Note: the PDK is modified. The flow below ran on ASAP7 with modified .lib files, in which the cells' delays, pin capacitances and power were randomly rescaled. The results are therefore not those of the original ASAP7. The other PDK files (.lef, .gds, wire RC) are unchanged.

<file path="src/rtl/pcie_mwr_tlp_packer.sv">
// Packs one AXI write burst (AW + W) into one PCIe Memory-Write TLP, header on the first beat.
// Optional statistics counters are built when PCIE_TLP_STATS_EN is defined.
//
// state  | meaning
// IDLE   | awready high, waiting for the next AW
// DATA   | streaming FIFO beats out as TLP payload
// DRAIN  | illegal burst: discarding its W beats, no TLP
// RESP   | presenting the B response
module pcie_mwr_tlp_packer #(
    parameter int DATA_W     = 128,
    parameter int ADDR_W     = 32,
    parameter int ID_W       = 4,
    parameter int FIFO_DEPTH = 8,
    parameter int MAX_LEN    = 16
) (
    input  logic                clk,
    input  logic                rst,
    input  logic                awvalid,
    output logic                awready,
    input  logic [ID_W-1:0]     awid,
    input  logic [ADDR_W-1:0]   awaddr,
    input  logic [7:0]          awlen,
    input  logic [2:0]          awsize,
    input  logic                wvalid,
    output logic                wready,
    input  logic [DATA_W-1:0]   wdata,
    input  logic [DATA_W/8-1:0] wstrb,
    input  logic                wlast,
    output logic                bvalid,
    input  logic                bready,
    output logic [ID_W-1:0]     bid,
    output logic [1:0]          bresp,
    input  logic [2:0]          cfg_tc,
    input  logic [15:0]         cfg_req_id,
    input  logic [15:0]         cfg_cpl_id,
    output logic                tlp_valid,
    input  logic                tlp_ready,
    output logic                tlp_sop,
    output logic                tlp_eop,
    output logic [DATA_W-1:0]   tlp_data,
    output logic [DATA_W/8-1:0] tlp_be,
    output logic [2:0]          hdr_fmt,
    output logic [4:0]          hdr_type,
    output logic [2:0]          hdr_tc,
    output logic [9:0]          hdr_length,
    output logic [15:0]         hdr_req_id,
    output logic [15:0]         hdr_cpl_id,
    output logic [ADDR_W-1:0]   hdr_addr
`ifdef PCIE_TLP_STATS_EN
    ,
    output logic [31:0]         stat_tlp_cnt,
    output logic [15:0]         stat_err_cnt,
    output logic [31:0]         stat_beat_cnt
`endif
);

    localparam int BYTES    = DATA_W / 8;
    localparam int SIZE_LOG = $clog2(BYTES);
    localparam int PTR_W    = $clog2(FIFO_DEPTH);
    localparam logic [PTR_W:0] DEPTH_CNT = (PTR_W + 1)'(FIFO_DEPTH);

    typedef enum logic [1:0] {S_IDLE, S_DATA, S_DRAIN, S_RESP} state_t;

    state_t state, state_n;

    // ---------------- W FIFO ----------------
    logic [DATA_W-1:0] fifo_data [FIFO_DEPTH];
    logic [BYTES-1:0]  fifo_strb [FIFO_DEPTH];
    logic              fifo_last [FIFO_DEPTH];
    logic [PTR_W-1:0]  wr_ptr, rd_ptr;
    logic [PTR_W:0]    count;
    logic              empty, push, pop;

    assign empty  = (count == '0);
    assign wready = (count != DEPTH_CNT);
    assign push   = wvalid && wready;

    always_ff @(posedge clk) begin
        if (push) begin
            fifo_data[wr_ptr] <= wdata;
            fifo_strb[wr_ptr] <= wstrb;
            fifo_last[wr_ptr] <= wlast;
        end
    end

    always_ff @(posedge clk) begin
        if (rst) begin
            wr_ptr <= '0;
            rd_ptr <= '0;
            count  <= '0;
        end else begin
            if (push) wr_ptr <= wr_ptr + 1'b1;
            if (pop)  rd_ptr <= rd_ptr + 1'b1;
            case ({push, pop})
                2'b10:   count <= count + 1'b1;
                2'b01:   count <= count - 1'b1;
                default: count <= count;
            endcase
        end
    end

    // ---------------- AW legality and header precompute ----------------
    logic [8:0]  aw_beats;
    logic [15:0] aw_bytes;
    logic [16:0] aw_end;
    logic [9:0]  aw_len_dw;
    logic        addr_hi_nz;
    logic        size_err, len_err, cross_err, align_err, aw_err;

    assign aw_beats  = {1'b0, awlen} + 9'd1;
    assign aw_bytes  = 16'(aw_beats) * 16'(BYTES);
    assign aw_end    = {5'd0, awaddr[11:0]} + {1'b0, aw_bytes};
    // 1024 DW wraps to 0 in the 10-bit length field, as PCIe encodes it
    assign aw_len_dw = 10'(aw_beats) * 10'(DATA_W / 32);

    assign size_err  = (awsize != 3'(SIZE_LOG));
    assign len_err   = (32'(aw_beats) > MAX_LEN);
    assign cross_err = (aw_end > 17'd4096);
    assign align_err = |awaddr[SIZE_LOG-1:0];
    assign aw_err    = size_err || len_err || cross_err || align_err;

    generate
        if (ADDR_W > 32) begin : g_addr64
            assign addr_hi_nz = |awaddr[ADDR_W-1:32];
        end else begin : g_addr32
            assign addr_hi_nz = 1'b0;
        end
    endgenerate

    // ---------------- burst context ----------------
    logic [ID_W-1:0]   id_q;
    logic [ADDR_W-1:0] addr_q;
    logic [7:0]        len_q;
    logic [7:0]        beat_cnt;
    logic [2:0]        tc_q, fmt_q;
    logic [15:0]       req_q, cpl_q;
    logic [9:0]        len_dw_q;
    logic              err_q;
    logic              aw_hs, last_beat, wlast_bad;

    assign aw_hs     = awvalid && awready;
    assign last_beat = (beat_cnt == len_q);
    assign wlast_bad = (fifo_last[rd_ptr] != last_beat);

    always_ff @(posedge clk) begin
        if (rst) begin
            id_q     <= '0;
            addr_q   <= '0;
            len_q    <= '0;
            beat_cnt <= '0;
            tc_q     <= '0;
            fmt_q    <= '0;
            req_q    <= '0;
            cpl_q    <= '0;
            len_dw_q <= '0;
            err_q    <= 1'b0;
        end else if (aw_hs) begin
            id_q     <= awid;
            addr_q   <= awaddr;
            len_q    <= awlen;
            beat_cnt <= '0;
            tc_q     <= cfg_tc;
            fmt_q    <= addr_hi_nz ? 3'b011 : 3'b010;
            req_q    <= cfg_req_id;
            cpl_q    <= cfg_cpl_id;
            len_dw_q <= aw_len_dw;
            err_q    <= aw_err;
        end else if (pop) begin
            beat_cnt <= beat_cnt + 8'd1;
            if (wlast_bad) err_q <= 1'b1;
        end
    end

    // ---------------- FSM ----------------
    always_ff @(posedge clk) begin
        if (rst) state <= S_IDLE;
        else     state <= state_n;
    end

    always_comb begin
        state_n   = state;
        awready   = 1'b0;
        tlp_valid = 1'b0;
        pop       = 1'b0;
        bvalid    = 1'b0;
        case (state)
            S_IDLE: begin
                awready = 1'b1;
                if (awvalid) state_n = aw_err ? S_DRAIN : S_DATA;
            end
            S_DATA: begin
                tlp_valid = !empty;
                if (!empty && tlp_ready) begin
                    pop = 1'b1;
                    if (last_beat) state_n = S_RESP;
                end
            end
            S_DRAIN: begin
                if (!empty) begin
                    pop = 1'b1;
                    if (last_beat) state_n = S_RESP;
                end
            end
            S_RESP: begin
                bvalid = 1'b1;
                if (bready) state_n = S_IDLE;
            end
            default: state_n = S_IDLE;
        endcase
    end

    // ---------------- outputs ----------------
    assign tlp_sop    = tlp_valid && (beat_cnt == 8'd0);
    assign tlp_eop    = tlp_valid && last_beat;
    assign tlp_data   = tlp_valid ? fifo_data[rd_ptr] : '0;
    assign tlp_be     = tlp_valid ? fifo_strb[rd_ptr] : '0;
    assign bid        = id_q;
    assign bresp      = (bvalid && err_q) ? 2'b10 : 2'b00;
    assign hdr_fmt    = fmt_q;
    assign hdr_type   = 5'b00000;
    assign hdr_tc     = tc_q;
    assign hdr_length = len_dw_q;
    assign hdr_req_id = req_q;
    assign hdr_cpl_id = cpl_q;
    assign hdr_addr   = addr_q;

`ifdef PCIE_TLP_STATS_EN
    always_ff @(posedge clk) begin
        if (rst) begin
            stat_tlp_cnt  <= '0;
            stat_err_cnt  <= '0;
            stat_beat_cnt <= '0;
        end else begin
            if (tlp_valid && tlp_ready) begin
                stat_beat_cnt <= stat_beat_cnt + 32'd1;
                if (last_beat) stat_tlp_cnt <= stat_tlp_cnt + 32'd1;
            end
            if (bvalid && bready && err_q) stat_err_cnt <= stat_err_cnt + 16'd1;
        end
    end
`endif

endmodule

</file>
<file path="config.mk">
export PLATFORM = asap7
export DESIGN_NAME = pcie_mwr_tlp_packer
export DESIGN_NICKNAME = d
export VERILOG_FILES = /design/src/rtl/pcie_mwr_tlp_packer.sv
export SDC_FILE = /design/constraint.sdc
export NUM_CORES = 1
export LEC_CHECK = 0
export ABC_AREA = 0
export BUFFER_PORTS_ARGS = -buffer_cell BUFx2_ASAP7_75t_R
export CAP_MARGIN = 0
export CORE_ASPECT_RATIO = 1.2
export CORE_MARGIN = 1
export CORE_UTILIZATION = 55
export CORNER = WC
export DETAILED_ROUTE_END_ITERATION = 6
export HOLD_SLACK_MARGIN = 3.0
export MAX_ROUTING_LAYER = M5
export PLACE_DENSITY = 0.85
export SLEW_MARGIN = 20
export SYNTH_ARGS = -nofsm -noshare
export SYNTH_HDL_FRONTEND = slang
export SYNTH_SLANG_ARGS = --single-unit
export WC_NLDM_LIB_FILES = /design/modified/asap7sc7p5t_AO_RVT_SS_nldm_211120.lib /design/modified/asap7sc7p5t_INVBUF_RVT_SS_nldm_220122.lib /design/modified/asap7sc7p5t_OA_RVT_SS_nldm_211120.lib /design/modified/asap7sc7p5t_SIMPLE_RVT_SS_nldm_211120.lib /design/modified/asap7sc7p5t_SEQ_RVT_SS_nldm_220123.lib
</file>
<file path="constraint.sdc">
# times in ps, capacitances in fF
create_clock -name clk -period 845 [get_ports clk]
set_input_delay 126.75 -clock clk [delete_from_list [all_inputs] [get_ports clk]]
set_output_delay 126.75 -clock clk [all_outputs]
set_load 5 [all_outputs]
</file>
<file path="asap7_excerpts/config.mk">
# Some lines of asap7/config.mk
# The design's config.mk overrides what is set with ?=.
export DONT_USE_CELLS          = *x1p*_ASAP7* *xp*_ASAP7*
export DONT_USE_CELLS          += SDF* ICG*
export IO_PLACER_H             ?= M4
export IO_PLACER_V             ?= M5
export MIN_ROUTING_LAYER       ?= M2
export MIN_CLK_ROUTING_LAYER   ?= M4
export MAX_ROUTING_LAYER       ?= M7
</file>
<file path="asap7_excerpts/tech.lef">
# Some lines of asap7/lef/asap7_tech_1x_201209.lef
LAYER M1
  TYPE ROUTING ;
  DIRECTION VERTICAL ;
  PITCH 0.036 ;
  WIDTH 0.018 ;
END M1
LAYER M2
  TYPE ROUTING ;
  DIRECTION HORIZONTAL ;
  WIDTH 0.018 ;
  PITCH 0.045 0.036 ;
END M2
LAYER M3
  TYPE ROUTING ;
  DIRECTION VERTICAL ;
  PITCH 0.036 ;
  WIDTH 0.018 ;
END M3
LAYER M4
  TYPE ROUTING ;
  DIRECTION HORIZONTAL ;
  PITCH 0.048 ;
  WIDTH 0.024 ;
END M4
LAYER M5
  TYPE ROUTING ;
  DIRECTION VERTICAL ;
  PITCH 0.048 ;
  WIDTH 0.024 ;
END M5
LAYER M6
  TYPE ROUTING ;
  DIRECTION HORIZONTAL ;
  PITCH 0.064 ;
  WIDTH 0.032 ;
END M6
LAYER M7
  TYPE ROUTING ;
  DIRECTION VERTICAL ;
  PITCH 0.064 ;
  WIDTH 0.032 ;
  TYPE ROUTING ;
  DIRECTION VERTICAL ;
END M7
# Some lines of asap7/lef/asap7sc7p5t_28_R_1x_220121a.lef
SITE asap7sc7p5t
  CLASS CORE ;
  SIZE 0.054 BY 0.270 ;
END asap7sc7p5t
</file>
<file path="asap7_excerpts/setRC.tcl">
# Some lines of asap7/setRC.tcl
# Resistance in kohm and capacitance in fF, per um of wire. Final timing uses extracted values instead.
set_layer_rc -layer M2 -resistance 4.62311E-02 -capacitance 1.84542E-01
set_layer_rc -layer M3 -resistance 3.63251E-02 -capacitance 1.53955E-01
set_layer_rc -layer M4 -resistance 2.03083E-02 -capacitance 1.89434E-01
set_layer_rc -layer M5 -resistance 1.93005E-02 -capacitance 1.71593E-01
set_layer_rc -layer M6 -resistance 1.18619E-02 -capacitance 1.76146E-01
set_layer_rc -layer M7 -resistance 1.25311E-02 -capacitance 1.47030E-01
set_wire_rc -signal -resistance 3.23151E-02 -capacitance 1.73323E-01
set_wire_rc -clock -resistance 5.13971E-02 -capacitance 1.44549E-01
</file>
<file path="asap7_excerpts/modified/cells.lib">
/* modified .lib: these are not the original PDK's values */
/* An excerpt, not the whole library; the values are the modified ones that the flow read. It holds,
   for a selection of cell families, the type with the most instances after synthesis (run 1). It
   also covers part of the worst setup path after layout (run 1). Some of that path's arcs have
   their delay table, with only the index points near the path's slews and loads. The other tables
   are samples, cut to their first index points. All files have the units and conditions of the
   first. Other cells, attributes and tables are omitted. */
/* /design/modified/asap7sc7p5t_AO_RVT_SS_nldm_211120.lib (modified) */
library (asap7sc7p5t_AO_RVT_SS_nldm_211120) {
  delay_model : table_lookup;
  capacitive_load_unit (1,ff);
  leakage_power_unit : "1pW";
  time_unit : "1ps";
  voltage_unit : "1V";
  nom_voltage : 0.63;
  lu_table_template (delay_template_7x7_x1) {
    variable_1 : input_net_transition;
    variable_2 : total_output_net_capacitance;
  }
  power_lut_template (power_template_7x7_x1) {
    variable_1 : input_transition_time;
    variable_2 : total_output_net_capacitance;
  }
  cell (AO21x1_ASAP7_75t_R) {
    area : 0.08748;
    leakage_power () {
      value : 2297.62;
    }
    pin (Y) {
      direction : output;
      function : "(A1 * A2) + (B)";
      timing () {
        related_pin : "A1";
        timing_sense : positive_unate;
        timing_type : combinational;
        cell_rise (delay_template_7x7_x1) {
          index_1 ("5, 10");
          index_2 ("0.72, 1.44");
          values ( \
            "18.3978, 22.3127", \
            "19.3393, 23.2565" \
          );
        }
      }
      internal_power () {
        related_pin : "B";
        when : "(!A1 * !A2)";
        rise_power (power_template_7x7_x1) {
          index_1 ("5, 10, 20");
          index_2 ("0.72, 1.44, 2.88");
          values ( \
            "0.0511918, 0.0528711, 0.0541545", \
            "0.0497089, 0.0514532, 0.0528579", \
            "0.0469825, 0.0485259, 0.0502735" \
          );
        }
      }
    }
    pin (A1) {
      direction : input;
      capacitance : 0.375589;
      rise_capacitance : 0.375589;
      fall_capacitance : 0.370154;
    }
    pin (A2) {
      direction : input;
      capacitance : 0.385624;
      rise_capacitance : 0.38545;
      fall_capacitance : 0.385624;
    }
    pin (B) {
      direction : input;
      capacitance : 0.386273;
      rise_capacitance : 0.383499;
      fall_capacitance : 0.386273;
    }
  }
}
/* /design/modified/asap7sc7p5t_INVBUF_RVT_SS_nldm_220122.lib (modified) */
library (asap7sc7p5t_INVBUF_RVT_SS_nldm_211120) {
  lu_table_template (delay_template_7x7_x1) {
    variable_1 : input_net_transition;
    variable_2 : total_output_net_capacitance;
  }
  power_lut_template (power_template_7x7_x1) {
    variable_1 : input_transition_time;
    variable_2 : total_output_net_capacitance;
  }
  cell (BUFx24_ASAP7_75t_R) {
    area : 0.4374;
    pin (Y) {
      direction : output;
      function : "A";
      timing () {
        related_pin : "A";
        timing_sense : positive_unate;
        timing_type : combinational;
        cell_fall (delay_template_7x7_x1) {
          index_1 ("40, 80");
          index_2 ("23.04, 46.08, 92.16");
          values ( \
            "42.3404, 48.1328, 57.9591", \
            "53.0105, 58.8021, 68.6117" \
          );
        }
      }
    }
    pin (A) {
      direction : input;
      capacitance : 2.31679;
      rise_capacitance : 2.31679;
      fall_capacitance : 2.31393;
    }
  }
  cell (BUFx2_ASAP7_75t_R) {
    area : 0.0729;
    leakage_power () {
      value : 3752.94;
    }
    pin (Y) {
      direction : output;
      function : "A";
      internal_power () {
        related_pin : "A";
        rise_power (power_template_7x7_x1) {
          index_1 ("5, 10");
          index_2 ("1.44, 2.88");
          values ( \
            "0.117763, 0.123127", \
            "0.116135, 0.121319" \
          );
        }
      }
    }
    pin (A) {
      direction : input;
      capacitance : 0.53689;
      rise_capacitance : 0.53689;
      fall_capacitance : 0.536757;
    }
  }
  cell (INVx1_ASAP7_75t_R) {
    area : 0.04374;
    leakage_power () {
      value : 1180.95;
    }
    pin (Y) {
      direction : output;
      function : "!A";
      timing () {
        related_pin : "A";
        timing_sense : negative_unate;
        timing_type : combinational;
        cell_rise (delay_template_7x7_x1) {
          index_1 ("5, 10");
          index_2 ("0.72, 1.44");
          values ( \
            "6.95522, 10.2363", \
            "8.19385, 11.4976" \
          );
        }
      }
    }
    pin (A) {
      direction : input;
      capacitance : 0.463013;
      rise_capacitance : 0.463013;
      fall_capacitance : 0.46249;
    }
  }
}
/* /design/modified/asap7sc7p5t_OA_RVT_SS_nldm_211120.lib (modified) */
library (asap7sc7p5t_OA_RVT_SS_nldm_211120) {
  lu_table_template (delay_template_7x7_x1) {
    variable_1 : input_net_transition;
    variable_2 : total_output_net_capacitance;
  }
  cell (OA211x2_ASAP7_75t_R) {
    area : 0.11664;
    leakage_power () {
      value : 2199.83;
    }
    pin (Y) {
      direction : output;
      function : "(A1 * B * C) + (A2 * B * C)";
      timing () {
        related_pin : "A2";
        timing_sense : positive_unate;
        timing_type : combinational;
        cell_fall (delay_template_7x7_x1) {
          index_1 ("80, 160, 320");
          index_2 ("1.44, 2.88");
          values ( \
            "42.3269, 45.9782", \
            "53.196, 57.1335", \
            "68.0832, 72.411" \
          );
        }
      }
    }
    pin (A1) {
      direction : input;
      capacitance : 0.438942;
      rise_capacitance : 0.436552;
      fall_capacitance : 0.438942;
    }
    pin (A2) {
      direction : input;
      capacitance : 0.466961;
      rise_capacitance : 0.466961;
      fall_capacitance : 0.466524;
    }
    pin (B) {
      direction : input;
      capacitance : 0.353994;
      rise_capacitance : 0.353994;
      fall_capacitance : 0.349137;
    }
    pin (C) {
      direction : input;
      capacitance : 0.363901;
      rise_capacitance : 0.363901;
      fall_capacitance : 0.357221;
    }
  }
}
/* /design/modified/asap7sc7p5t_SIMPLE_RVT_SS_nldm_211120.lib (modified) */
library (asap7sc7p5t_SIMPLE_RVT_SS_nldm_211120) {
  lu_table_template (delay_template_7x7_x1) {
    variable_1 : input_net_transition;
    variable_2 : total_output_net_capacitance;
  }
  cell (AND3x1_ASAP7_75t_R) {
    area : 0.08748;
    leakage_power () {
      value : 2080.76;
    }
    pin (Y) {
      direction : output;
      function : "(A * B * C)";
      timing () {
        related_pin : "C";
        timing_sense : positive_unate;
        timing_type : combinational;
        cell_fall (delay_template_7x7_x1) {
          index_1 ("20, 40");
          index_2 ("0.72, 1.44, 2.88");
          values ( \
            "25.9043, 29.724, 36.6671", \
            "32.0412, 35.89, 42.8484" \
          );
        }
      }
    }
    pin (A) {
      direction : input;
      capacitance : 0.598048;
      rise_capacitance : 0.59628;
      fall_capacitance : 0.598048;
    }
    pin (B) {
      direction : input;
      capacitance : 0.557135;
      rise_capacitance : 0.557135;
      fall_capacitance : 0.547163;
    }
    pin (C) {
      direction : input;
      capacitance : 0.556274;
      rise_capacitance : 0.556274;
      fall_capacitance : 0.544374;
    }
  }
  cell (FAx1_ASAP7_75t_R) {
    area : 0.20412;
    leakage_power () {
      value : 6064.29;
    }
    pin (CON) {
      direction : output;
      function : "(!A * !B) + (!A * !CI) + (!B * !CI)";
      timing () {
        related_pin : "A";
        timing_sense : negative_unate;
        timing_type : combinational;
        cell_rise (delay_template_7x7_x1) {
          index_1 ("5, 10");
          index_2 ("0.72, 1.44");
          values ( \
            "28.1534, 37.1599", \
            "29.7979, 38.832" \
          );
        }
      }
    }
    pin (SN) {
      direction : output;
      function : "(A * B * !CI) + (A * !B * CI) + (!A * B * CI) + (!A * !B * !CI)";
    }
    pin (A) {
      direction : input;
      capacitance : 1.29469;
      rise_capacitance : 1.29469;
      fall_capacitance : 1.29215;
    }
    pin (B) {
      direction : input;
      capacitance : 1.41662;
      rise_capacitance : 1.41584;
      fall_capacitance : 1.41662;
    }
    pin (CI) {
      direction : input;
      capacitance : 1.075;
      rise_capacitance : 1.07146;
      fall_capacitance : 1.075;
    }
  }
  cell (NAND2x1_ASAP7_75t_R) {
    area : 0.08748;
    leakage_power () {
      value : 1366.67;
    }
    pin (Y) {
      direction : output;
      function : "(!A) + (!B)";
      timing () {
        related_pin : "A";
        timing_sense : negative_unate;
        timing_type : combinational;
        cell_rise (delay_template_7x7_x1) {
          index_1 ("5, 10");
          index_2 ("0.72, 1.44, 2.88");
          values ( \
            "8.30291, 10.9357, 16.0902", \
            "9.21492, 11.8703, 17.0462" \
          );
        }
      }
    }
    pin (A) {
      direction : input;
      capacitance : 0.684425;
      rise_capacitance : 0.684425;
      fall_capacitance : 0.660391;
    }
    pin (B) {
      direction : input;
      capacitance : 0.684089;
      rise_capacitance : 0.68402;
      fall_capacitance : 0.684089;
    }
  }
  cell (NOR2x1_ASAP7_75t_R) {
    area : 0.08748;
    leakage_power () {
      value : 2272.25;
    }
    pin (Y) {
      direction : output;
      function : "(!A * !B)";
      timing () {
        related_pin : "A";
        timing_sense : negative_unate;
        timing_type : combinational;
        cell_rise (delay_template_7x7_x1) {
          index_1 ("5, 10, 20");
          index_2 ("0.72, 1.44, 2.88");
          values ( \
            "10.1796, 13.5742, 20.2893", \
            "11.3711, 14.7908, 21.5335", \
            "13.4336, 16.8789, 23.6626" \
          );
        }
      }
    }
    pin (A) {
      direction : input;
      capacitance : 0.723958;
      rise_capacitance : 0.703081;
      fall_capacitance : 0.723958;
    }
    pin (B) {
      direction : input;
      capacitance : 0.735854;
      rise_capacitance : 0.735854;
      fall_capacitance : 0.734527;
    }
  }
  cell (OR3x1_ASAP7_75t_R) {
    area : 0.08748;
    leakage_power () {
      value : 2271.29;
    }
    pin (Y) {
      direction : output;
      function : "(A) + (B) + (C)";
      timing () {
        related_pin : "C";
        timing_sense : positive_unate;
        timing_type : combinational;
        cell_fall (delay_template_7x7_x1) {
          index_1 ("5, 10, 20");
          index_2 ("0.72, 1.44, 2.88");
          values ( \
            "44.4276, 50.1175, 59.4204", \
            "45.6117, 51.3071, 60.627", \
            "47.6785, 53.3651, 62.6644" \
          );
        }
      }
    }
    pin (A) {
      direction : input;
      capacitance : 0.488769;
      rise_capacitance : 0.488769;
      fall_capacitance : 0.488111;
    }
    pin (B) {
      direction : input;
      capacitance : 0.454704;
      rise_capacitance : 0.448835;
      fall_capacitance : 0.454704;
    }
    pin (C) {
      direction : input;
      capacitance : 0.455167;
      rise_capacitance : 0.447216;
      fall_capacitance : 0.455167;
    }
  }
  cell (TIELOx1_ASAP7_75t_R) {
    area : 0.04374;
    leakage_power () {
      value : 2.52047;
    }
    pin (L) {
      direction : output;
      function : "0";
    }
  }
  cell (XNOR2x2_ASAP7_75t_R) {
    area : 0.16038;
    leakage_power () {
      value : 6461.52;
    }
    pin (Y) {
      direction : output;
      function : "(A * B) + (!A * !B)";
      timing () {
        related_pin : "A";
        timing_sense : positive_unate;
        timing_type : combinational;
        when : "B";
        cell_rise (delay_template_7x7_x1) {
          index_1 ("5, 10");
          index_2 ("1.44, 2.88");
          values ( \
            "22.5581, 26.7212", \
            "23.4943, 27.6589" \
          );
        }
      }
    }
    pin (A) {
      direction : input;
      capacitance : 0.902191;
      rise_capacitance : 0.901377;
      fall_capacitance : 0.902191;
    }
    pin (B) {
      direction : input;
      capacitance : 0.858791;
      rise_capacitance : 0.858791;
      fall_capacitance : 0.773648;
    }
  }
}
/* /design/modified/asap7sc7p5t_SEQ_RVT_SS_nldm_220123.lib (modified) */
library (asap7sc7p5t_SEQ_RVT_SS_nldm_220123) {
  lu_table_template (delay_template_7x7) {
    variable_1 : input_net_transition;
    variable_2 : total_output_net_capacitance;
  }
  power_lut_template (passive_power_template_7x1) {
    variable_1 : input_transition_time;
  }
  cell (DFFHQNx1_ASAP7_75t_R) {
    area : 0.2916;
    leakage_power () {
      value : 3053.79;
    }
    pin (QN) {
      direction : output;
      function : "IQN";
    }
    pin (CLK) {
      direction : input;
      capacitance : 0.424306;
      rise_capacitance : 0.424239;
      fall_capacitance : 0.424306;
      internal_power () {
        when : "(!D * !QN)";
        fall_power (passive_power_template_7x1) {
          index_1 ("5, 10, 20");
          values ( \
            "0.406172, 0.404279, 0.400592" \
          );
        }
      }
    }
    pin (D) {
      direction : input;
      capacitance : 0.49849;
      rise_capacitance : 0.49849;
      fall_capacitance : 0.492724;
    }
    ff (IQN,IQNN) {
      clocked_on : "CLK";
      next_state : "!D";
    }
  }
  cell (DFFHQNx3_ASAP7_75t_R) {
    area : 0.32076;
    pin (QN) {
      direction : output;
      function : "IQN";
      timing () {
        related_pin : "CLK";
        timing_sense : non_unate;
        timing_type : rising_edge;
        cell_fall (delay_template_7x7) {
          index_1 ("10, 20, 40");
          index_2 ("11.52, 23.04, 46.08, 92.16");
          values ( \
            "119.361, 142.136, 179.022, 244.759", \
            "122.355, 145.091, 182.02, 247.757", \
            "128.18, 150.922, 187.852, 253.59" \
          );
        }
      }
    }
    pin (CLK) {
      direction : input;
      capacitance : 0.4251;
      rise_capacitance : 0.4251;
      fall_capacitance : 0.42451;
    }
    pin (D) {
      direction : input;
      capacitance : 0.498788;
      rise_capacitance : 0.498788;
      fall_capacitance : 0.492998;
    }
    ff (IQN,IQNN) {
      clocked_on : "CLK";
      next_state : "!D";
    }
  }
}
</file>
The following results are with the modified .lib, not the original.
== The excerpt's cells in the synthesized netlist (run 1) ==
{| class="wikitable"
|+ Cells by type
! cell !! count !! area (µm²)
|-
| BUFx2 || 1786 || 130.199
|-
| DFFHQNx1 || 1272 || 370.915
|-
| AO21x1 || 1170 || 102.352
|-
| NOR2x1 || 1170 || 102.352
|-
| INVx1 || 685 || 29.962
|-
| OA211x2 || 669 || 78.032
|-
| NAND2x1 || 608 || 53.188
|-
| OR3x1 || 301 || 26.331
|-
| AND3x1 || 169 || 14.784
|-
| XNOR2x2 || 27 || 4.330
|-
| FAx1 || 3 || 0.612
|-
| TIELOx1 || 1 || 0.044
|-
| types not in the excerpt (25) || 164 || 17.525
|-
| all cells || 8025 || 930.627
|}

== Cell delays on the worst setup path of the routed design (run 1) ==
With extracted wires. A load is pins plus wire; the timer also models wire resistance, so a delay can differ from the table's value at that load.

* Kind: register to output
* Launch clock arrival: 105.9 ps

{| class="wikitable"
|+ Arcs
! cell !! arc !! edge in and out !! input wire delay (ps) !! input slew (ps) !! load (fF) !! cell delay (ps)
|-
| DFFHQNx3 || CLK -> QN || rise -> fall || 0.0 || 19.8 || 29.27 || 150.4
|-
| BUFx10 || A -> Y || fall -> fall || 0.7 || 129.1 || 38.40 || 62.7
|-
| BUFx24 || A -> Y || fall -> fall || 19.4 || 77.6 || 60.01 || 50.9
|-
| OA211x2 || A2 -> Y || fall -> fall || 47.8 || 153.6 || 0.55 || 49.9
|-
| OR3x1 || C -> Y || fall -> fall || 0.0 || 13.6 || 0.69 || 46.1
|-
| AND3x1 || C -> Y || fall -> fall || 0.1 || 22.5 || 1.85 || 32.3
|-
| BUFx2 || A -> Y || fall -> fall || 0.5 || 24.8 || 5.14 || 35.7
|}

* Arrival: 603.0 ps
* Required time: 718.2 ps
* Setup slack: 115.2 ps

The following results are with the modified .lib, not the original.
==> metrics.md, run 1 <==
| Metric | Value |
|---|---|
| Hold_sp | rst |
| Wire per inst | 2.387 µm |
| RSZ-0062 raised after global routing | no |
| Worst slew pin tran | about 280 ps |
| Leakage | between 10000 and 15000 nW |
| Die footprint | between 1500 and 2000 µm² |
| Crit path DAT | about 600 ps |
| Worst Hold Class | in -> reg |
| Cts bufs inserted | a little over 60 |
| Worst vdd ir | around 4100 µV |
| Final Max Slew Viols | 0 |
| Seq/Total Area, Yosys | 39.86% |
| Fin crit share | between 80% and 90% |
| Hold WS | 44.20 ps |
| Worst r2r src | count[1] |
| Mapped cell area | 930.6 µm² |
| Startpoint types | register |
| Vias in the first global route | 51800 |
| Vias | 56370 |
| Tmin final | 729.8 ps |
| Nets | between 7000 and 8000 |
| Final TNS setup | 0 ps |
| Share of cells above drive strength 1 | between 20% and 30% |
| PortBufs | between 400 and 500 |
| Syn_area_per_cell | between 0.1 and 0.15 µm² |
| Die Span X | around 40 µm |
| First-pass GRT wire length | 26920 µm |
| Die Y-Extent | approximately 47 µm |
| Library cells used by synthesis | 37 |
| # resized after CTS | 0 |
| Ant. Diodes | 0 |
| DRT Wirelength | around 18000 µm |
| CP endpoint kind | output port |
| Kind of critical path | reg -> out |
| # setup viols final | 0 |
| Antenna violation net count after detailed routing | 0 |
| CTS tree | built |
| Max transition margin | 11.09% |
| Power Density | approximately 5400 nW/µm² |
| Filler Cell Count | roughly 7700 |
| Clk root buf | BUFx16f |
| Status | finished clean |
| Yosys warning total | 1 |
| Top post-synthesis cells by area | DFFHQNx1 40%, BUFx2 14%, AO21x1 11%, NOR2x1 11%, OA211x2 8.4% |
| # IOs | 474 |
| Maximum clock rate | 1370 MHz |
| CP max FO | between 80 and 90 |
| Yosys top cell area share | ~40% |
| Clk Latency, worst-skew pair | 107 ps |
| Fin area | ~900 µm² |
| Worst Skew | approximately 16 ps |
| Drt first pass iters | 4 |
| Gr usage total | between 10% and 20% |
| Initial Util | around 55% |
| Placer Congestion | about 0.61 |
| Post-Syn Instances | around 8000 |
| Largest area contributor in the netlist | DFFHQNx1 |
| Area Growth Syn to Fin | -3.795% |
| Placed cells | 7225 |
| Via/cell ratio | roughly 7.7 |
| Post-CTS Setup Repair Bufs | 0 |
| Initial DRC Count | between 1500 and 2000 |
| Congestion Overflow GR | 0 |
| CTS Sinks | roughly 1300 |
| Hold Vio Cnt, Final | 0 |
| CORE AREA | 1680 µm² |
| Longest Clk Path Bufs | 3 |
| Hold_buf cts | 0 |
| #FFs+latches synth | 1272 |
| DPL Wire Length | approximately 11000 µm |
| Final Non-Filler Cells | approximately 7400 |
| DR DRC count | 0 |
| Largest net degree at the start of global routing | roughly 140 |
| Row cnt | roughly 170 |
| Placed instance area | ~860 µm² |
| Max Cap Violations | 0 |
| Worst EP required | between 700 and 800 ps |
| H-tree depth | 2 |
| CTS clk-pin slew, worst paths | 20 ps |
[cell usage after synthesis (all sizes together)]
cell type and instances:
TIELO 1, AO21 1170, OAI21 9, XOR2 8
OA31 2, FA 3, OR2 75, AOI21 1
XNOR2 27, OAI22 1, OR4 4, AND5 1
AOI221 2, MAJ 1, OR3 301, NOR2 1170
NAND3 1, OR5 1, OA211 669, NAND2 608
OA21 9, AO211 2, BUF 1788, AO32 2
DFFHQN 1272, AND2 22, AO222 1, INV 686
AND3 170, AO221 1, AO31 1, AND4 12
AOI211 4
[final cells by class]
cell class	count	area [µm²]	area share, %
timing repair buffer	577	48.10	5.372
multi-input combinational	4278	399.2	44.59
inverter	686	30.09	3.361
tap	416	12.13	1.355
clock buffer	69	27.76	3.101
tie	10	0.4374	0.04885
clock inverter	43	6.576	0.7344
sequential	1272	371.0	41.44
[cell usage in the layout (no fill, tap or decap), types with 27 or more instances in the layout]
cell      instances
NOR2x1         1170
BUFx2           509
OA211x2         669
DFFHQNx1       1269
INVx1           688
OR3x1           301
NAND2x1         608
XNOR2x2          27
AND3x1          169
BUFx24           62
AO21x1         1170
OR2x2            75
[worst max-delay path, cell delays in order, from the launching register on]
cell and delay, ps:
DFFHQNx3 150, BUFx10 63, BUFx24 51, OA211x2 50, OR3x1 46, AND3x1 32
BUFx2 36
[registers in the layout (all words and copies together) (netlist names), named ones only]
signal      cells
beat_cnt        8
bid             4
count           4
err_q           1
fifo_data    1024
fifo_last       8
fifo_strb     128
hdr_addr       32
hdr_cpl_id     16
hdr_fmt         1
hdr_length      8
hdr_req_id     16
hdr_tc          3
len_q           8
rd_ptr          3
state           2
wr_ptr          3
[path summary, 6_finish.rpt]
path	slack, ps	cells past startpoint	end
setup / recovery	115	6	tlp_data[18]
hold / removal	44	2	hdr_length[8]
hold reg to reg	69	1	hdr_length[2]
setup reg to reg	310	7	fifo_data[3][20]
[metal layers]
metal | vias to the layer above | global-route usage (%) | wire [µm]
M1 | 22430 | - | -
M2 | 30310 | 25.41 | 6380
M3 | 3309 | 22.12 | 8319
M4 | 325 | 3.909 | 2426
M5 | 0 | 1.735 | 423
M6 | 0 | - | 0
M7 | - | - | 0
[report_power, final]
| part | switching [mW] | leakage [nW] | internal, mW |
|---|---|---|---|
| clock | 0.480 | 1380 | 0.522 |
| sequential | 0.294 | 3910 | 2.08 |
| combinational | 0.732 | 8870 | 0.729 |
[through the flow]
step	util, %	total power [mW]	worst slack (ps)
after floorplan	-	4.115	311.4
after global placement	51.02	3.826	241.0
after detailed placement	51.03	3.858	235.5
after CTS	53.08	4.848	110.1
after global routing	53.30	5.024	96.59
final	53.30	4.856	115.2
[kinds of logic after synthesis]
group	after synthesis	share of synthesized area [%]
flip-flops	1272	39.86
adder cells (fa/ha/maj)	4	0.07990
XOR/XNOR	35	0.6032
buffers and inverters	2474	17.24
AND/OR/NAND/NOR	2365	22.29
AO/OA/AOI/OAI	1874	19.92
other	1	0.004700
(Power assumes the default switching activity.)
==> inputs of run 2 (changes only) <==
==> constraint.sdc (replaced) <==
# times in ps, capacitances in fF
create_clock -name clk -period 845 [get_ports clk]
set_input_delay 169 -clock clk [delete_from_list [all_inputs] [get_ports clk]]
set_output_delay 169 -clock clk [all_outputs]
set_load 5 [all_outputs]
The following results are with the modified .lib, not the original.
==> metrics.md, run 2 (synthesized netlist as in run 1, its figures left out) <==
| Metric | Value |
|---|---|
| Core Util, Final | a little over half |
| Hold path cells | 1 |
| PortBufs | 463 |
| CTS tree | built |
| CTS Sinks | around 1300 |
| Initial DRC Count | approximately 1300 |
| Placer Congestion | 0.6067 |
| Final Non-Filler Cells | approximately 7400 |
| Hold WS | about 70 ps |
| FF-to-FF setup slack | 291 ps |
| Maximum clock rate | ~1300 MHz |
| Clk root buf | BUFx16f |
| Worst EP required | a little under 700 ps |
| Final TNS setup | 0 ps |
| Max reg flops | roughly 1000 |
| Most Used Layer, Global Route | M2 |
| Most frequent cells in the layout | 1269 x DFFHQNx1, 1170 x NOR2x1, 1170 x AO21x1 |
| First-pass GRT wire length | between 20000 and 30000 µm |
| Tmin final | about 750 ps |
| Worst r2r src | count[0] |
| Share of cells above drive strength 1 | 21.71% |
| Max transition margin | 14.48% |
| Hold_buf cts | 0 |
| Fin crit share | about nine tenths |
| H-tree depth | 3 |
| DPL Wire Length | between 10000 and 15000 µm |
| CP endpoint kind | output port |
| Area Growth Syn to Fin | -3.345% |
| Die Span X | slightly below 40 µm |
| # setup viols final | 0 |
| Die Y-Extent | around 47 µm |
| Max Cap Violations | 0 |
| Wire per inst | between 2 and 2.5 µm |
| Vias in the first global route | between 50000 and 60000 |
| Gr usage total | between 10% and 20% |
| DR DRC count | 0 |
| Worst Skew | between 10 and 15 ps |
| Final Max Slew Viols | 0 |
| Status | finished clean |
| Grt M2 use | between 20% and 30% |
| Worst vdd ir | between 3000 and 4000 µV |
| Largest net degree at the start of global routing | about 150 |
| Hold Vio Cnt, Final | 0 |
| Reg2Reg Depth | 8 |
| Row cnt | 166 |
| Nets | just over 7000 |
| Worst slew pin tran | roughly 270 ps |
| Crit path DAT | approximately 580 ps |
| Kind of critical path | reg -> out |
| Die footprint | approximately 1900 µm² |
| RSZ-0062 raised after global routing | no |
| Cts bufs inserted | 67 |
| Congestion Overflow GR | 0 |
| Clk Latency, worst-skew pair | roughly 100 ps |
| Leakage | between 10000 and 15000 nW |
| Ant. Diodes | 0 |
| CTS clk-pin slew, worst paths | roughly 17 ps |
| Via/cell ratio | between 7 and 8 |
| Reg-to-Reg End | fifo_data[7][55] |
| CORE AREA | about 1700 µm² |
| Power Density | around 5500 nW/µm² |
| Post-CTS Setup Repair Bufs | 0 |
| CP max FO | between 100 and 150 |
| Hold_sp | hdr_length[2] |
| # IOs | 474 |
| Commonest non-fill, non-tap cell in the layout | DFFHQNx1 |
| DRT Wirelength | around 17000 µm |
| M4 Track Usage GR | approximately 3.6% |
| Initial Util | 55.41% |
| GRT M3 Usage | about 22% |
| Largest register by flop count | fifo_data |
| Total power | a little under 5 mW |
| Longest Clk Path Bufs | 3 |
| Hold EP | hdr_length[2] |
| Worst Hold Class | reg -> reg |
| Placed cells | just over 7000 |
| Antenna violation net count after detailed routing | 0 |
| Startpoint types | register |
| Drt first pass iters | 4 |
| Vias | approximately 56000 |
| # resized after CTS | 0 |
[run 2: how the worst max path moves through the flow]
stage / from / to / slack (ps) / depth (start not counted)
2_1_floorplan: awlen[0] / state[1] / 269 / 13
3_5_place_dp: count[1] / tlp_data[77] / 218 / 6
4_1_cts: count[1] / tlp_data[77] / 96 / 6
3_3_place_gp: count[1] / tlp_data[67] / 219 / 6
6_report: register / tlp_data[71] / 91 / 5
5_1_grt: count[1] / tlp_data[72] / 78 / 6
[run 2: worst max-delay path, stage by stage, from the launching register on]
cell	delay [ps]
DFFHQNx3	161
BUFx24	68
OA211x2	58
OR3x1	47
AND3x1	27
BUFx2	34
[run 2: layout make-up]
type	count	area [µm²]
Clock buffer	76	30.36
Clock inverter	45	7.465
Fill cell	7635	780.2
Inverter	686	30.09
Multi-Input combinational cell	4278	399.2
Sequential cell	1272	371.0
Tap cell	416	12.13
Tie cell	10	0.4374
Timing Repair Buffer	569	48.80
[run 2: report_power, final]
group | switching, mW | internal (mW)
combinational | 0.734 | 0.728
clock | 0.491 | 0.569
sequential | 0.296 | 2.09
[run 2: layer usage]
layer	share of wire, %	wire length [µm]	vias up
M4	13	2306	342
M6	0	0	0
M3	47	8218	3184
M7	0	0	-
M1	-	-	22430
M2	37	6402	30230
M5	2.7	470	0
[run 2: metrics by stage]
step,setup WS (ps),cell area (µm²)
finish,91.49,899.5
global route,78.14,899.5
CTS,95.93,895.7
detailed placement,218.1,857.9
global placement,218.8,857.9
floorplan,269.2,931.0
==> inputs of run 3 (changes only) <==
--- a/config.mk
+++ b/config.mk
@@ -8,14 +8,16 @@
 export ABC_AREA = 0
 export BUFFER_PORTS_ARGS = -buffer_cell BUFx2_ASAP7_75t_R
 export CAP_MARGIN = 0
+export CELL_PAD_IN_SITES_DETAIL_PLACEMENT = 0
+export CELL_PAD_IN_SITES_GLOBAL_PLACEMENT = 1
 export CORE_ASPECT_RATIO = 1.2
-export CORE_MARGIN = 1
-export CORE_UTILIZATION = 55
+export CORE_UTILIZATION = 52
 export CORNER = WC
+export CTS_CLUSTER_SIZE = 8
 export DETAILED_ROUTE_END_ITERATION = 6
 export HOLD_SLACK_MARGIN = 3.0
 export MAX_ROUTING_LAYER = M5
-export PLACE_DENSITY = 0.85
+export PLACE_DENSITY = 0.95
 export SLEW_MARGIN = 20
 export SYNTH_ARGS = -nofsm -noshare
 export SYNTH_HDL_FRONTEND = slang
The following results are with the modified .lib, not the original.
==> metrics.md, run 3 (synthesized netlist as in run 1, its figures left out) <==
| Metric | Value |
|---|---|
| Status | finished clean |
| # resized after CTS | 0 |
| DR DRC count | 0 |
| First-pass GRT wire length | about 27000 µm |
| Placed instance area | ~860 µm² |
| CP max FO | approximately 130 |
| Multi-input gate area | 399.2 µm² |
| Placer Congestion | just under 0.6 |
| Max reg flops | 1024 |
| Worst Skew | around 14 ps |
| Power Density | roughly 6300 nW/µm² |
| Worst Hold Class | reg -> reg |
| DRT Wirelength | between 15000 and 20000 µm |
| Antenna violation net count after detailed routing | 0 |
| Commonest non-fill, non-tap cell in the layout | DFFHQNx1 |
| Clk root buf | BUFx16f |
| Crit path DAT | between 600 and 700 ps |
| Clk Latency, worst-skew pair | between 100 and 150 ps |
| Worst EP required | approximately 680 ps |
| H-tree depth | 4 |
| Leakage | ~16000 nW |
| Worst slew pin tran | 294.0 ps |
| Largest net degree at the start of global routing | 211 |
| Drt first pass iters | 4 |
| Kind of critical path | reg -> out |
| # IOs | between 400 and 500 |
| Placed cells | 7238 |
| Initial Util | a little over half |
| Maximum clock rate | ~1300 MHz |
| RSZ-0062 raised after global routing | no |
| CTS Sinks | 1272 |
| CP endpoint kind | output port |
| Share of cells above drive strength 1 | 22.63% |
| Max Cap Violations | 0 |
| Hold_buf cts | 0 |
| Ant. Diodes | 0 |
| Initial DRC Count | between 1000 and 1500 |
| Fin area | ~950 µm² |
| Nets | between 7000 and 8000 |
| Tmin final | 787.6 ps |
| Gr usage total | roughly 14% |
| Post-CTS Setup Repair Bufs | 0 |
| Congestion Overflow GR | 0 |
| Via/cell ratio | 7.509 |
| Vias | 55880 |
| Sequential Area | between 300 and 400 µm² |
| Final Max Slew Viols | 0 |
| Wire per inst | roughly 2.4 µm |
| Max transition margin | under 10% |
| Area Growth Syn to Fin | 1.582% |
| Vias in the first global route | roughly 53000 |
| Die Y-Extent | 48.34 µm |
| Die Span X | 40.62 µm |
| Row cnt | about 170 |
| Longest Clk Path Bufs | 3 |
| Startpoint types | register |
| Die footprint | around 2000 µm² |
| CTS clk-pin slew, worst paths | about 12 ps |
| Fin crit share | roughly 93% |
| Hold Vio Cnt, Final | 0 |
| CTS tree | built |
| Worst vdd ir | 2714 µV |
| DPL Wire Length | ~10000 µm |
| Final TNS setup | 0 ps |
| CORE AREA | 1780 µm² |
| Final Non-Filler Cells | 7442 |
| Cts bufs inserted | ~180 |
| Most frequent cells in the layout | 1269 x DFFHQNx1, 1170 x NOR2x1, 1170 x AO21x1 |
| Filler Cell Count | 8368 |
| # setup viols final | 0 |
| Largest register by flop count | fifo_data |
| Total power | between 5 and 6 mW |
| PortBufs | ~460 |
run 3: stage by stage:
step	worst slack [ps]	hold slack, ps	utilization (%)
floorplan	269.2	62.24	-
global placement	207.3	71.59	48.20
detailed placement	199.3	71.54	48.23
CTS	56.88	52.54	52.95
global route	48.13	64.59	53.11
finish	57.38	71.72	53.11
run 3: final cells by class:
cell class                 instances  share of cell area [%]
multi-input combinational       4278                   42.23
sequential                      1272                   39.24
clock buffer                     178                   8.223
timing repair buffer             571                   5.088
inverter                         686                   3.183
tap                              428                   1.320
clock inverter                    19                  0.6647
tie                               10                 0.04627
run 3: routing by layer:
metal  share of wire [%]  GRT usage (%)  wire (µm)
M7                     0              -          0
M6                     0              -          0
M5                   4.4          3.097        770
M4                    10          3.283       1760
M3                    48          21.60       8438
M2                    38          23.84       6682
run 3: final timing paths:
check                 from               end  slack [ps]  depth (start not counted)
max               register      tlp_data[47]          57                          5
min          hdr_length[8]     hdr_length[8]          72                          3
max reg2reg       count[1]  fifo_data[2][91]         318                          7
min reg2reg  hdr_length[8]     hdr_length[8]          72                          3
run 3: where the power goes:
part | internal (mW) | switching, mW | total, mW
registers | 2.10 | 0.294 | 2.40
logic | 0.727 | 0.729 | 1.46
clock network | 1.44 | 0.615 | 2.05
total | 4.26 | 1.64 | 5.92
run 3: critical path, stage by stage (launching register included):
cell,delay (ps)
DFFHQNx3,160
BUFx24,71
OA211x2,60
OR3x1,46
AND3x1,30
BUFx2,35
